==> src/rtl/regfile_access_sched_if.sv <==
// Request/grant bundle between the L and R requesters and the regfile access scheduler,
// together with the slice control lines the scheduler drives.
interface regfile_access_sched_if #(
   parameter int NREGS = 14,
   parameter int IDX_W = 4
);
   logic             l_req;
   logic [IDX_W-1:0] l_idx;
   logic             l_we;
   logic             l_gnt;
   logic             l_rvalid;

   logic             r_req;
   logic [IDX_W-1:0] r_idx;
   logic             r_we;
   logic             r_gnt;
   logic             r_rvalid;

   logic             swap_af;
   logic             swap_exx;

   logic [NREGS-1:0] regsel;
   logic             pc_wr;
   logic             reg_wr;
   logic             r_p;

   modport master (
      output l_req, l_idx, l_we, r_req, r_idx, r_we, swap_af, swap_exx,
      input  l_gnt, l_rvalid, r_gnt, r_rvalid, regsel, pc_wr, reg_wr, r_p
   );

   modport slave (
      input  l_req, l_idx, l_we, r_req, r_idx, r_we, swap_af, swap_exx,
      output l_gnt, l_rvalid, r_gnt, r_rvalid, regsel, pc_wr, reg_wr, r_p
   );
endinterface

==> src/rtl/regfile_access_sched.sv <==
// Arbitrates L (PC-side) and R (data-side) accesses onto a column of regfile slices.
// Define REGFILE_BANK_SWAP_EN to enable AF/EXX bank swapping of logical register indices.
module regfile_access_sched #(
   parameter int NREGS    = 14,
   parameter int IDX_W    = 4,
   parameter int TURN_CYC = 1
) (
   input logic                   eclk_i,
   input logic                   erst_n_i,
   regfile_access_sched_if.slave bus
);

   localparam logic [1:0]       S_IDLE    = 2'd0;
   localparam logic [1:0]       S_SPLIT   = 2'd1;
   localparam logic [1:0]       S_JOIN    = 2'd2;
   localparam logic [1:0]       S_TURN    = 2'd3;
   localparam logic [IDX_W:0]   NREGS_X   = (IDX_W+1)'(NREGS);
   localparam logic [1:0]       TURN_LAST = 2'(TURN_CYC - 1);

   function automatic logic [NREGS-1:0] onehot(input logic [IDX_W-1:0] idx);
      logic [NREGS-1:0] v;
      v = '0;
      for (int i = 0; i < NREGS; i++) begin
         if (idx == IDX_W'(i)) v[i] = 1'b1;
      end
      return v;
   endfunction

   function automatic logic in_file(input logic [IDX_W-1:0] idx);
      return {1'b0, idx} < NREGS_X;
   endfunction

   // AF/AF' live at 12/13, the EXX-swapped pairs at 6..11; a set bank bit flips the pair LSB.
   function automatic logic [IDX_W-1:0] phys_idx(input logic [IDX_W-1:0] idx,
                                                 input logic baf, input logic bexx);
      logic [IDX_W-1:0] p;
      p = idx;
      if (idx == IDX_W'(12) || idx == IDX_W'(13)) begin
         p[0] = idx[0] ^ baf;
      end else if (idx >= IDX_W'(6) && idx <= IDX_W'(11)) begin
         p[0] = idx[0] ^ bexx;
      end
      return p;
   endfunction

   logic bank_af;
   logic bank_exx;

`ifdef REGFILE_BANK_SWAP_EN
   logic bank_af_q;
   logic bank_exx_q;

   always_ff @(posedge eclk_i or negedge erst_n_i) begin
      if (!erst_n_i) begin
         bank_af_q  <= 1'b0;
         bank_exx_q <= 1'b0;
      end else begin
         if (bus.swap_af)  bank_af_q  <= ~bank_af_q;
         if (bus.swap_exx) bank_exx_q <= ~bank_exx_q;
      end
   end

   assign bank_af  = bank_af_q;
   assign bank_exx = bank_exx_q;
`else
   logic unused_swap;
   assign unused_swap = bus.swap_af ^ bus.swap_exx;
   assign bank_af     = 1'b0;
   assign bank_exx    = 1'b0;
`endif

   logic [1:0]       state_q, state_d;
   logic [1:0]       turn_q, turn_d;
   logic             rr_q, rr_d;
   logic             l_gnt_q, l_gnt_d;
   logic             r_gnt_q, r_gnt_d;
   logic             l_rd_q, l_rd_d;
   logic             r_rd_q, r_rd_d;
   logic             l_rvalid_q, l_rvalid_d;
   logic             r_rvalid_q, r_rvalid_d;
   logic [NREGS-1:0] regsel_q, regsel_d;
   logic             pc_wr_q, pc_wr_d;
   logic             reg_wr_q, reg_wr_d;
   logic             r_p_q, r_p_d;

   logic [IDX_W-1:0] l_pidx, r_pidx;
   logic             l_nat, r_nat;
   logic             l_pend, r_pend;
   logic             win_l;
   logic             grant_l, grant_r;

   // A requester still shows its old req during its own grant cycle, so that cycle is masked.
   always_comb begin
      l_pidx = phys_idx(bus.l_idx, bank_af, bank_exx);
      r_pidx = phys_idx(bus.r_idx, bank_af, bank_exx);
      l_nat  = l_pidx < IDX_W'(2);
      r_nat  = (r_pidx >= IDX_W'(2)) && in_file(r_pidx);
      l_pend = bus.l_req && !l_gnt_q;
      r_pend = bus.r_req && !r_gnt_q;
      win_l  = l_pend && (!r_pend || !rr_q);
   end

   always_comb begin
      state_d    = state_q;
      turn_d     = turn_q;
      rr_d       = rr_q;
      grant_l    = 1'b0;
      grant_r    = 1'b0;
      l_gnt_d    = 1'b0;
      r_gnt_d    = 1'b0;
      l_rd_d     = 1'b0;
      r_rd_d     = 1'b0;
      regsel_d   = '0;
      pc_wr_d    = 1'b0;
      reg_wr_d   = 1'b0;
      r_p_d      = 1'b0;
      l_rvalid_d = l_gnt_q && l_rd_q;
      r_rvalid_d = r_gnt_q && r_rd_q;

      case (state_q)
         S_IDLE, S_SPLIT: begin
            state_d = S_IDLE;
            if (l_pend && r_pend && l_nat && r_nat) begin
               state_d = S_SPLIT;
               grant_l = 1'b1;
               grant_r = 1'b1;
            end else if (l_pend && !r_pend && l_nat) begin
               state_d = S_SPLIT;
               grant_l = 1'b1;
            end else if (r_pend && !l_pend && r_nat) begin
               state_d = S_SPLIT;
               grant_r = 1'b1;
            end else if (l_pend || r_pend) begin
               state_d = S_JOIN;
               grant_l = win_l;
               grant_r = !win_l;
               r_p_d   = 1'b1;
            end
         end
         S_JOIN: begin
            state_d = S_TURN;
            turn_d  = TURN_LAST;
            r_p_d   = 1'b1;
         end
         default: begin
            // Bus stays joined with every select low until the turnaround count expires.
            if (turn_q != 2'd0) begin
               turn_d = turn_q - 2'd1;
               r_p_d  = 1'b1;
            end else begin
               state_d = S_IDLE;
            end
         end
      endcase

      if (grant_l) begin
         l_gnt_d  = 1'b1;
         l_rd_d   = !bus.l_we;
         regsel_d = regsel_d | onehot(l_pidx);
         pc_wr_d  = bus.l_we && in_file(l_pidx);
      end
      if (grant_r) begin
         r_gnt_d  = 1'b1;
         r_rd_d   = !bus.r_we;
         regsel_d = regsel_d | onehot(r_pidx);
         reg_wr_d = bus.r_we && in_file(r_pidx);
      end
      if ((grant_l && !rr_q) || (grant_r && rr_q)) begin
         rr_d = !rr_q;
      end
   end

   always_ff @(posedge eclk_i or negedge erst_n_i) begin
      if (!erst_n_i) begin
         state_q    <= S_IDLE;
         turn_q     <= 2'd0;
         rr_q       <= 1'b0;
         l_gnt_q    <= 1'b0;
         r_gnt_q    <= 1'b0;
         l_rd_q     <= 1'b0;
         r_rd_q     <= 1'b0;
         l_rvalid_q <= 1'b0;
         r_rvalid_q <= 1'b0;
         regsel_q   <= '0;
         pc_wr_q    <= 1'b0;
         reg_wr_q   <= 1'b0;
         r_p_q      <= 1'b0;
      end else begin
         state_q    <= state_d;
         turn_q     <= turn_d;
         rr_q       <= rr_d;
         l_gnt_q    <= l_gnt_d;
         r_gnt_q    <= r_gnt_d;
         l_rd_q     <= l_rd_d;
         r_rd_q     <= r_rd_d;
         l_rvalid_q <= l_rvalid_d;
         r_rvalid_q <= r_rvalid_d;
         regsel_q   <= regsel_d;
         pc_wr_q    <= pc_wr_d;
         reg_wr_q   <= reg_wr_d;
         r_p_q      <= r_p_d;
      end
   end

   assign bus.l_gnt    = l_gnt_q;
   assign bus.r_gnt    = r_gnt_q;
   assign bus.l_rvalid = l_rvalid_q;
   assign bus.r_rvalid = r_rvalid_q;
   assign bus.regsel   = regsel_q;
   assign bus.pc_wr    = pc_wr_q;
   assign bus.reg_wr   = reg_wr_q;
   assign bus.r_p      = r_p_q;

endmodule
==> src/flat_wrapper.sv <==
// flat-port wrapper written by rule: the top's interface ports become plain ports
module regfile_access_sched_flat 
#(
   parameter int NREGS    = 14,
   parameter int IDX_W    = 4,
   parameter int TURN_CYC = 1
)
  (eclk_i, erst_n_i, bus_l_req, bus_l_idx, bus_l_we, bus_r_req, bus_r_idx, bus_r_we, bus_swap_af, bus_swap_exx, bus_l_gnt, bus_l_rvalid, bus_r_gnt, bus_r_rvalid, bus_regsel, bus_pc_wr, bus_reg_wr, bus_r_p);
  regfile_access_sched_if #(.NREGS(NREGS), .IDX_W(IDX_W)) bus_i ();
  input logic eclk_i;
  input logic erst_n_i;
  input wire logic [$bits(bus_i.l_req)-1:0] bus_l_req;
  input wire logic [$bits(bus_i.l_idx)-1:0] bus_l_idx;
  input wire logic [$bits(bus_i.l_we)-1:0] bus_l_we;
  input wire logic [$bits(bus_i.r_req)-1:0] bus_r_req;
  input wire logic [$bits(bus_i.r_idx)-1:0] bus_r_idx;
  input wire logic [$bits(bus_i.r_we)-1:0] bus_r_we;
  input wire logic [$bits(bus_i.swap_af)-1:0] bus_swap_af;
  input wire logic [$bits(bus_i.swap_exx)-1:0] bus_swap_exx;
  output wire logic [$bits(bus_i.l_gnt)-1:0] bus_l_gnt;
  output wire logic [$bits(bus_i.l_rvalid)-1:0] bus_l_rvalid;
  output wire logic [$bits(bus_i.r_gnt)-1:0] bus_r_gnt;
  output wire logic [$bits(bus_i.r_rvalid)-1:0] bus_r_rvalid;
  output wire logic [$bits(bus_i.regsel)-1:0] bus_regsel;
  output wire logic [$bits(bus_i.pc_wr)-1:0] bus_pc_wr;
  output wire logic [$bits(bus_i.reg_wr)-1:0] bus_reg_wr;
  output wire logic [$bits(bus_i.r_p)-1:0] bus_r_p;
  assign bus_i.l_req = bus_l_req;
  assign bus_i.l_idx = bus_l_idx;
  assign bus_i.l_we = bus_l_we;
  assign bus_i.r_req = bus_r_req;
  assign bus_i.r_idx = bus_r_idx;
  assign bus_i.r_we = bus_r_we;
  assign bus_i.swap_af = bus_swap_af;
  assign bus_i.swap_exx = bus_swap_exx;
  assign bus_l_gnt = bus_i.l_gnt;
  assign bus_l_rvalid = bus_i.l_rvalid;
  assign bus_r_gnt = bus_i.r_gnt;
  assign bus_r_rvalid = bus_i.r_rvalid;
  assign bus_regsel = bus_i.regsel;
  assign bus_pc_wr = bus_i.pc_wr;
  assign bus_reg_wr = bus_i.reg_wr;
  assign bus_r_p = bus_i.r_p;
  regfile_access_sched #(.NREGS(NREGS), .IDX_W(IDX_W), .TURN_CYC(TURN_CYC)) u_core (.eclk_i(eclk_i), .erst_n_i(erst_n_i), .bus(bus_i));
endmodule
==> config.mk <==
export PLATFORM = ihp-sg13g2
export DESIGN_NAME = regfile_access_sched_flat
export DESIGN_NICKNAME = d
export VERILOG_FILES = /design/src/rtl/regfile_access_sched_if.sv /design/src/rtl/regfile_access_sched.sv /design/src/flat_wrapper.sv
export SDC_FILE = /design/constraint.sdc
export NUM_CORES = 1
export LEC_CHECK = 0
export ABC_AREA = 1
export BUFFER_PORTS_ARGS = -buffer_cell sg13g2_buf_4
export CAP_MARGIN = 30
export CORE_MARGIN = 35
export CORE_UTILIZATION = 52
export CTS_CLUSTER_DIAMETER = 150
export DETAILED_ROUTE_END_ITERATION = 10
export PLACE_DENSITY = 0.77
export SETUP_SLACK_MARGIN = 0.5
export SYNTH_ARGS = -nofsm -noshare
export SYNTH_HDL_FRONTEND = slang
export SYNTH_SLANG_ARGS = --single-unit
==> constraint.sdc <==
create_clock -name eclk_i -period 1.2 [get_ports eclk_i]
set_clock_uncertainty 0.2 [all_clocks]
set_input_delay 0.12 -clock eclk_i [delete_from_list [all_inputs] [get_ports eclk_i]]
set_output_delay 0.12 -clock eclk_i [all_outputs]
set_load 0.02 [all_outputs]
==> ihp-sg13g2_excerpts/config.mk <==
# Some lines of ihp-sg13g2/config.mk
# A value set with ?= is a default, which the design's own settings replace.
export DONT_USE_CELLS += \
sg13g2_lgcp_1 \
sg13g2_sighold \
sg13g2_slgcp_1 \
sg13g2_dfrbp_2
export CORE_MARGIN ?= 17.5
export PLACE_DENSITY ?= 0.65
export MIN_ROUTING_LAYER    ?= Metal2
export MAX_ROUTING_LAYER    ?= Metal5
==> ihp-sg13g2_excerpts/tech.lef <==
# Some lines of ihp-sg13g2/lef/sg13g2_tech.lef
LAYER Metal2
  TYPE ROUTING ;
  DIRECTION VERTICAL ;
  PITCH 0.48 ;
  WIDTH 0.20 ;
END Metal2
LAYER Metal3
  TYPE ROUTING ;
  DIRECTION HORIZONTAL ;
  PITCH 0.42 ;
  WIDTH 0.20 ;
END Metal3
LAYER Metal4
  TYPE ROUTING ;
  DIRECTION VERTICAL ;
  PITCH 0.48 ;
  WIDTH 0.20 ;
END Metal4
LAYER Metal5
  TYPE ROUTING ;
  DIRECTION HORIZONTAL ;
  PITCH 0.42 ;
  WIDTH 0.20 ;
END Metal5
# Some lines of ihp-sg13g2/lef/sg13g2_stdcell.lef
SITE CoreSite
  CLASS CORE ;
  SIZE 0.48 BY 3.78 ;
END CoreSite
==> ihp-sg13g2_excerpts/setRC.tcl <==
# Some lines of ihp-sg13g2/setRC.tcl
# kohm/um and pF/um, for estimates until the routed wires are extracted.
set_layer_rc -layer Metal2 -resistance 2.53519E-03 -capacitance 1.69121E-04
set_layer_rc -layer Metal3 -resistance 1.54329E-03 -capacitance 1.82832E-04
set_layer_rc -layer Metal4 -resistance 6.31424E-04 -capacitance 1.66454E-04
set_layer_rc -layer Metal5 -resistance 6.84051E-04 -capacitance 8.57431E-05
set_wire_rc -signal -resistance 2.07259E-03 -capacitance 1.73072E-04
set_wire_rc -clock -resistance 2.48603E-03 -capacitance 1.44812E-04
==> ihp-sg13g2_excerpts/cells.lib <==
/* Excerpt of the cell library that the flow read, with its values unchanged. Cells: for some kinds
   of gate, the type with the most instances after synthesis. Some cells of the worst setup path
   after synthesis are included. Delay tables are given for some arcs of that path. Further tables
   are examples, with their first few index points only. Everything else is left out. */
/* ihp-sg13g2/lib/sg13g2_stdcell_typ_1p20V_25C.lib */
library (sg13g2_stdcell_typ_1p20V_25C) {
  delay_model : table_lookup;
  capacitive_load_unit (1,pf);
  leakage_power_unit : "1pW";
  time_unit : "1ns";
  voltage_unit : "1V";
  nom_temperature : 25;
  nom_voltage : 1.2;
  operating_conditions (sg13g2_stdcell_typ_1p20V_25C) {
    process : 1;
    temperature : 25;
    voltage : 1.2;
  }
  lu_table_template (TIMING_DELAY_7x7ds1) {
    variable_1 : input_net_transition;
    variable_2 : total_output_net_capacitance;
  }
  power_lut_template (passive_POWER_7x1ds1) {
    variable_1 : input_transition_time;
  }
  cell (sg13g2_dfrbpq_1) {
    area : 48.9888;
    cell_leakage_power : 510.516;
    pin (Q) {
      direction : "output";
      function : "IQ";
    }
    pin (CLK) {
      direction : "input";
      capacitance : 0.00276968;
      rise_capacitance : 0.00296935;
      fall_capacitance : 0.00253673;
      internal_power () {
        rise_power (passive_POWER_7x1ds1) {
          index_1 ("0.0186, 0.0966");
          values ( \
            "0.0110468, 0.0106605" \
          );
        }
      }
    }
    pin (D) {
      direction : "input";
      capacitance : 0.00141962;
      rise_capacitance : 0.00140953;
      fall_capacitance : 0.00142972;
    }
    pin (RESET_B) {
      direction : "input";
      capacitance : 0.00508666;
      rise_capacitance : 0.00509659;
      fall_capacitance : 0.00507838;
    }
    ff (IQ,IQN) {
      clear : "RESET_B'";
      clocked_on : "CLK";
      next_state : "D";
    }
  }
  cell (sg13g2_inv_1) {
    area : 5.4432;
    cell_leakage_power : 63.0032;
    pin (Y) {
      direction : "output";
      function : "!(A)";
    }
    pin (A) {
      direction : "input";
      capacitance : 0.00286745;
      rise_capacitance : 0.0029192;
      fall_capacitance : 0.00281571;
    }
  }
  cell (sg13g2_inv_4) {
    area : 10.8864;
    pin (Y) {
      direction : "output";
      function : "!(A)";
      timing () {
        related_pin : "A";
        timing_sense : negative_unate;
        timing_type : combinational;
        cell_rise (TIMING_DELAY_7x7ds1) {
          index_1 ("0.0186, 0.0966, 0.174, 0.3294, 0.6408, 1.263, 2.5074");
          index_2 ("0.001, 0.0936, 0.156, 0.2592, 0.432, 0.72, 1.2");
          values ( \
            "0.01671, 0.0844096, 0.127816, 0.19952, 0.319393, 0.519524, 0.852236", \
            "0.031066, 0.126824, 0.17191, 0.243966, 0.363921, 0.563875, 0.897199", \
            "0.0379709, 0.16034, 0.210845, 0.285806, 0.406411, 0.6062, 0.939507", \
            "0.0459545, 0.212193, 0.275806, 0.363018, 0.491678, 0.694287, 1.02737", \
            "0.0547583, 0.287164, 0.373185, 0.487323, 0.642389, 0.864387, 1.20605", \
            "0.0626853, 0.384039, 0.507319, 0.662527, 0.868879, 1.14411, 1.53181", \
            "0.0663318, 0.503964, 0.678712, 0.903827, 1.19042, 1.56368, 2.05668" \
          );
        }
      }
    }
    pin (A) {
      direction : "input";
      capacitance : 0.0112211;
      rise_capacitance : 0.0114223;
      fall_capacitance : 0.0110198;
    }
  }
  cell (sg13g2_nand2_1) {
    area : 7.2576;
    cell_leakage_power : 81.2456;
    pin (Y) {
      direction : "output";
      function : "!(A*B)";
    }
    pin (A) {
      direction : "input";
      capacitance : 0.00288593;
      rise_capacitance : 0.00292764;
      fall_capacitance : 0.00284422;
    }
    pin (B) {
      direction : "input";
      capacitance : 0.00297812;
      rise_capacitance : 0.00309603;
      fall_capacitance : 0.0028602;
    }
  }
  cell (sg13g2_nand4_1) {
    area : 10.8864;
    pin (Y) {
      direction : "output";
      function : "!(A*B*C*D)";
      timing () {
        related_pin : "A";
        timing_sense : negative_unate;
        timing_type : combinational;
        cell_fall (TIMING_DELAY_7x7ds1) {
          index_1 ("0.0186, 0.0966, 0.174, 0.3294, 0.6408, 1.263, 2.5074");
          index_2 ("0.001, 0.0234, 0.039, 0.0648, 0.108, 0.18, 0.3");
          values ( \
            "0.0571422, 0.23621, 0.358715, 0.560983, 0.899797, 1.46363, 2.40448", \
            "0.0832838, 0.269501, 0.392465, 0.595222, 0.934148, 1.49842, 2.43911", \
            "0.101703, 0.302745, 0.426483, 0.629321, 0.968394, 1.53301, 2.47339", \
            "0.128065, 0.362824, 0.492718, 0.69756, 1.03638, 1.60097, 2.54196", \
            "0.166688, 0.458366, 0.607765, 0.829731, 1.17673, 1.74079, 2.68016", \
            "0.222943, 0.598115, 0.783269, 1.04512, 1.43144, 2.02012, 2.9652", \
            "0.306275, 0.798252, 1.03454, 1.36326, 1.83016, 2.50546, 3.51282" \
          );
        }
      }
    }
    pin (A) {
      direction : "input";
      capacitance : 0.00287103;
      rise_capacitance : 0.00290247;
      fall_capacitance : 0.00283958;
    }
    pin (B) {
      direction : "input";
      capacitance : 0.00301034;
      rise_capacitance : 0.00310698;
      fall_capacitance : 0.00291369;
    }
    pin (C) {
      direction : "input";
      capacitance : 0.00302907;
      rise_capacitance : 0.00313842;
      fall_capacitance : 0.00291972;
    }
    pin (D) {
      direction : "input";
      capacitance : 0.00299934;
      rise_capacitance : 0.00312127;
      fall_capacitance : 0.00287742;
    }
  }
}
* Cells and area after synthesis, for the excerpt's cell types
** Cells by type
- dfrbpq_1 :: number 28, area 1371.7 um^2
- nand2_1 :: number 26, area 188.7 um^2
- nand4_1 :: number 15, area 163.3 um^2
- inv_1 :: number 10, area 54.4 um^2
- inv_4 :: number 2, area 21.8 um^2
- other types (13) :: number 58, area 582.4 um^2
- total :: number 139, area 2382.3 um^2

* Cell delays on the worst setup path before layout
Ideal clock, no wire load.
** Start of the path
- Path type :: register to register
- Launch clock arrival :: 0.0000 ns
** Arcs
- dfrbpq_1 :: arc CLK->Q, transitions rise->fall, input slew 0.0000 ns, fanout 3, load capacitance 0.0339 pF, cell delay 0.2233 ns
- inv_4 :: arc A->Y, transitions fall->rise, input slew 0.1098 ns, fanout 1, load capacitance 0.0057 pF, cell delay 0.0373 ns
- nand2_2 :: arc A->Y, transitions rise->fall, input slew 0.0296 ns, fanout 4, load capacitance 0.0146 pF, cell delay 0.0616 ns
- nor2_1 :: arc B->Y, transitions fall->rise, input slew 0.0566 ns, fanout 1, load capacitance 0.0027 pF, cell delay 0.0573 ns
- nor2b_2 :: arc B_N->Y, transitions rise->rise, input slew 0.0488 ns, fanout 1, load capacitance 0.0057 pF, cell delay 0.1071 ns
- nand2_2 :: arc A->Y, transitions rise->fall, input slew 0.0454 ns, fanout 3, load capacitance 0.0140 pF, cell delay 0.0656 ns
- nand2_2 :: arc A->Y, transitions fall->rise, input slew 0.0574 ns, fanout 8, load capacitance 0.0290 pF, cell delay 0.0775 ns
- buf_8 :: arc A->X, transitions rise->rise, input slew 0.0762 ns, fanout 10, load capacitance 0.0278 pF, cell delay 0.0944 ns
- nand4_1 :: arc A->Y, transitions rise->fall, input slew 0.0298 ns, fanout 1, load capacitance 0.0028 pF, cell delay 0.0757 ns
- nand2_1 :: arc A->Y, transitions fall->rise, input slew 0.0750 ns, fanout 1, load capacitance 0.0014 pF, cell delay 0.0394 ns
** End of the path
- Arrival time :: 0.8392 ns
- Required time :: 0.8816 ns
- Path slack :: 0.0424 ns

==> parameters.txt <==
Parameter                              Value

GRT
  Global-route wire length before repair ... 7930 um
  Total grt overflow ... 0
  Initial antenna violation count ... 0
  Total track usage ... ~3.8%
  Vias in the first global route ... ~1.2k
  Pin count of the biggest net entering global routing ... 9

Route
  Via count of the routed design ... about 1.2k
  Average vias per placed instance ... approximately 5.6
  Drt pass-1 iters ... 4
  Remaining DRCs ... 0
  Post-detailed-route count of antenna-violating nets ... 0
  Routed length per placed instance ... 26.2 um
  1st-iter DRT viols ... 64
  Post-Route WL ... 5510 um

Outcome
  Violations in the final reports ... hold timing, setup timing
  Result of the run ... complete, but fails checks

Synthesis
  Post-synthesis sequential area ratio ... 57.6%
  Net Count, Synth ... 155
  Synthesized instance count ... 139
  Primary FF master, synth ... dfrbpq_1
  Number of distinct library cells after synthesis ... 18
  FF+latch count, synth ... 28
  Summed instance area of the synthesized netlist ... roughly 2400 um2
  Synth Warn # ... 1
  Mean area per synthesized cell ... 17.1 um2

Worst setup path
  Type of destination of the critical path ... flop
  Reg2reg setup slack ... -0.06 ns
  CP Max Fanout ... 4
  CP Class ... reg2reg
  Kind of start point of the critical path ... flop
  CP arrival ... 1.14 ns
  Required time of the critical path ... about 1.1 ns
  Cell depth of the worst flop-to-flop path ... 9

Timing
  Worst relative slew slack ... 90.6%
  Number of max-fanout violations in the final report ... 0
  Final hold violation count ... 20
  Top achievable clock speed ... 0.796 GHz
  Fin crit period ... 1.26 ns
  Final setup violation count ... 19
  RSZ-0062 raised after global routing ... yes
  Transition time of the tightest slew-check pin ... 0.235 ns
  Hold Worst Slack ... -0.175 ns
  Final worst-path setup slack ... -0.0556 ns
  Pins over their slew limit ... 0
  Final clock period utilization by the worst path ... 105%

Floorplan
  Die ar. ... 19000 um2
  Die H ... 138 um
  Taps Inserted ... 0
  Top-level port count ... 37
  Std-Cell Rows ... 17
  Effective utilization at floorplan ... 55.2%
  Die extent in x ... 138 um
  Std-Cell Core Area ... 4320 um2

Final layout
  Sequential cell area ... 1390 um2
  Layout fillers ... 161
  Share of layout cells above drive strength 1 ... 40.5%
  # nets final ... 225
  Post-route standard cell area excluding fillers ... 3470 um2
  Core Util, Final ... 80.4%
  Number of antenna cells inserted ... 0
  Layout overhead on the synthesized area ... 45.8%
  Multi-input gate area in the final layout ... 862 um2

Clock tree
  H-Tree Level Count ... 2
  Clock-pin transition on the worst setup and hold timing paths ... roughly 0.080 ns
  CTS sink cnt ... 28
  Root buf cell ... buf_2
  CTS tree ... built
  Maximum root-to-sink buffer count ... 2
  Source-to-sink clock delay at the later pin of the worst-skew pair ... roughly 0.21 ns
  TritonCTS buffer count ... 5

Placed design
  Number of buffers inserted by port buffering ... 34
  Placed Area ... between 2000 and 3000 um2
  Final HPWL from detailed placement ... roughly 4100 um
  Routability congestion estimate ... 0.514

Run
  Number of violations of the max-capacitance limit ... 0

Pwr
  Final total power ... 2750 uW
  Power Dens Cells ... 793 nW/um2
  Maximum resistive drop on vdd ... 13.3 mV
  LEAKAGE ... 0.0902 uW

Min path
  Hold Path Stages ... 2
  Worst min path class ... in2reg
==> critical path, cell delays in order, from the launching register on <==
cell and delay, ns:
dfrbpq_2 0.22, inv_4 0.03, nand2_2 0.07, nor2_2 0.06, nor2b_2 0.11, nand2_2 0.08, nand2_2 0.06, buf_2 0.09
nand4_1 0.12, nand2_1 0.07
==> synth_stat cells (2+ instances only) <==
cell type | number | area [um2]
a21oi_1 | 2 | 18.1
buf_8 | 3 | 70.8
dfrbpq_1 | 28 | 1370
inv_1 | 10 | 54.4
inv_2 | 2 | 14.5
inv_4 | 2 | 21.8
nand2_1 | 26 | 189
nand2_2 | 7 | 76.2
nand3_1 | 15 | 136
nand4_1 | 15 | 163
nor2_1 | 8 | 58.1
nor2_2 | 2 | 21.8
nor2b_1 | 5 | 45.4
nor2b_2 | 3 | 38.1
o21ai_1 | 8 | 72.6
==> per-layer routing <==
metal | up-vias | track usage, % | wire [um]
Metal5 | - | 0 | 0
Metal4 | 0 | 0 | 163
Metal3 | 35 | 5.79 | 2230
Metal2 | 513 | 9.77 | 3120
Metal1 | 629 | - | -
==> what timing repair did <==
action	4_1_cts	5_1_grt
hold endpoints to repair	21	21
resized for setup	36	19
setup endpoints to repair	47	48
pin swaps	3	4
setup buffers	13	3
==> sequential cells by signal, summed over array words and instances (netlist names) <==
signal and count:
u_core.bus.regsel 14, u_core.state_q 2, u_core.turn_q 2, u_core.bus.l_gnt 1
u_core.bus.l_rvalid 1, u_core.bus.pc_wr 1, u_core.bus.r_gnt 1, u_core.bus.r_p 1
u_core.bus.r_rvalid 1, u_core.bus.reg_wr 1, u_core.l_rd_q 1, u_core.r_rd_q 1
u_core.rr_q 1
==> final timing paths <==
| check | start | endpoint |
|---|---|---|
| setup / recovery | u_core.bus.r_gnt$_DFF_PN0_ | u_core.bus.regsel[5]$_DFF_PN0_ |
| hold / removal | bus_r_we | u_core.r_rd_q$_DFF_PN0_ |
| setup reg to reg | u_core.bus.r_gnt$_DFF_PN0_ | u_core.bus.regsel[5]$_DFF_PN0_ |
| hold reg to reg | u_core.l_rd_q$_DFF_PN0_ | u_core.bus.l_rvalid$_DFF_PN0_ |
| max in group asynchronous | erst_n_i | u_core.turn_q[0]$_DFFE_PN0P_ |
| min in group asynchronous | erst_n_i | u_core.bus.l_rvalid$_DFF_PN0_ |
==> through the flow <==
step                      setup TNS (ns)  worst slack [ns]  std cells
after CTS                        -0.0270           -0.0170        207
after global placement          -0.00541          -0.00284        186
final                             -0.716           -0.0556        210
after detailed placement          -0.142           -0.0491        186
after global routing               -2.19            -0.141        210
after floorplan                        0            0.0745        139
==> cell usage in the layout (no fill, tap or decap), types with 2 or more instances in the layout <==
| cell | count |
|---|---|
| dfrbpq_1 | 18 |
| nand4_1 | 15 |
| nor2b_1 | 5 |
| buf_8 | 25 |
| o21ai_1 | 8 |
| nor2_1 | 3 |
| inv_1 | 8 |
| buf_4 | 14 |
| nand2_1 | 25 |
| buf_2 | 11 |
| a21oi_1 | 2 |
| buf_1 | 24 |
| inv_2 | 2 |
| nand3_1 | 15 |
| inv_4 | 3 |
| nand2_2 | 8 |
| dfrbpq_2 | 10 |
| nor2_2 | 7 |
| nor2b_2 | 3 |
==> area by class of cell <==
class,count,share of cell area [%]
Clock buffer,8,1.93
Inverter,14,3.13
Multi-Input combinational cell,93,24.8
Sequential cell,28,40.0
Timing Repair Buffer,67,30.1
==> power breakdown <==
part	internal [uW]	switching [uW]
sequential	1470	69.3
combinational	521	396
clock	112	187
total	2100	653
==> logic make-up (layout without fill, tap and decap cells) <==
| kind of cell | after synthesis | in the layout | share of synthesized area, % |
|---|---|---|---|
| AOI/OAI and AO/OA | 10 | 10 | 3.81 |
| and+or+nand+nor | 83 | 83 | 31.5 |
| buffers and inverters | 18 | 89 | 7.16 |
| DFF | 28 | 28 | 57.6 |
No activity file was read; power rests on OpenSTA's default activity.
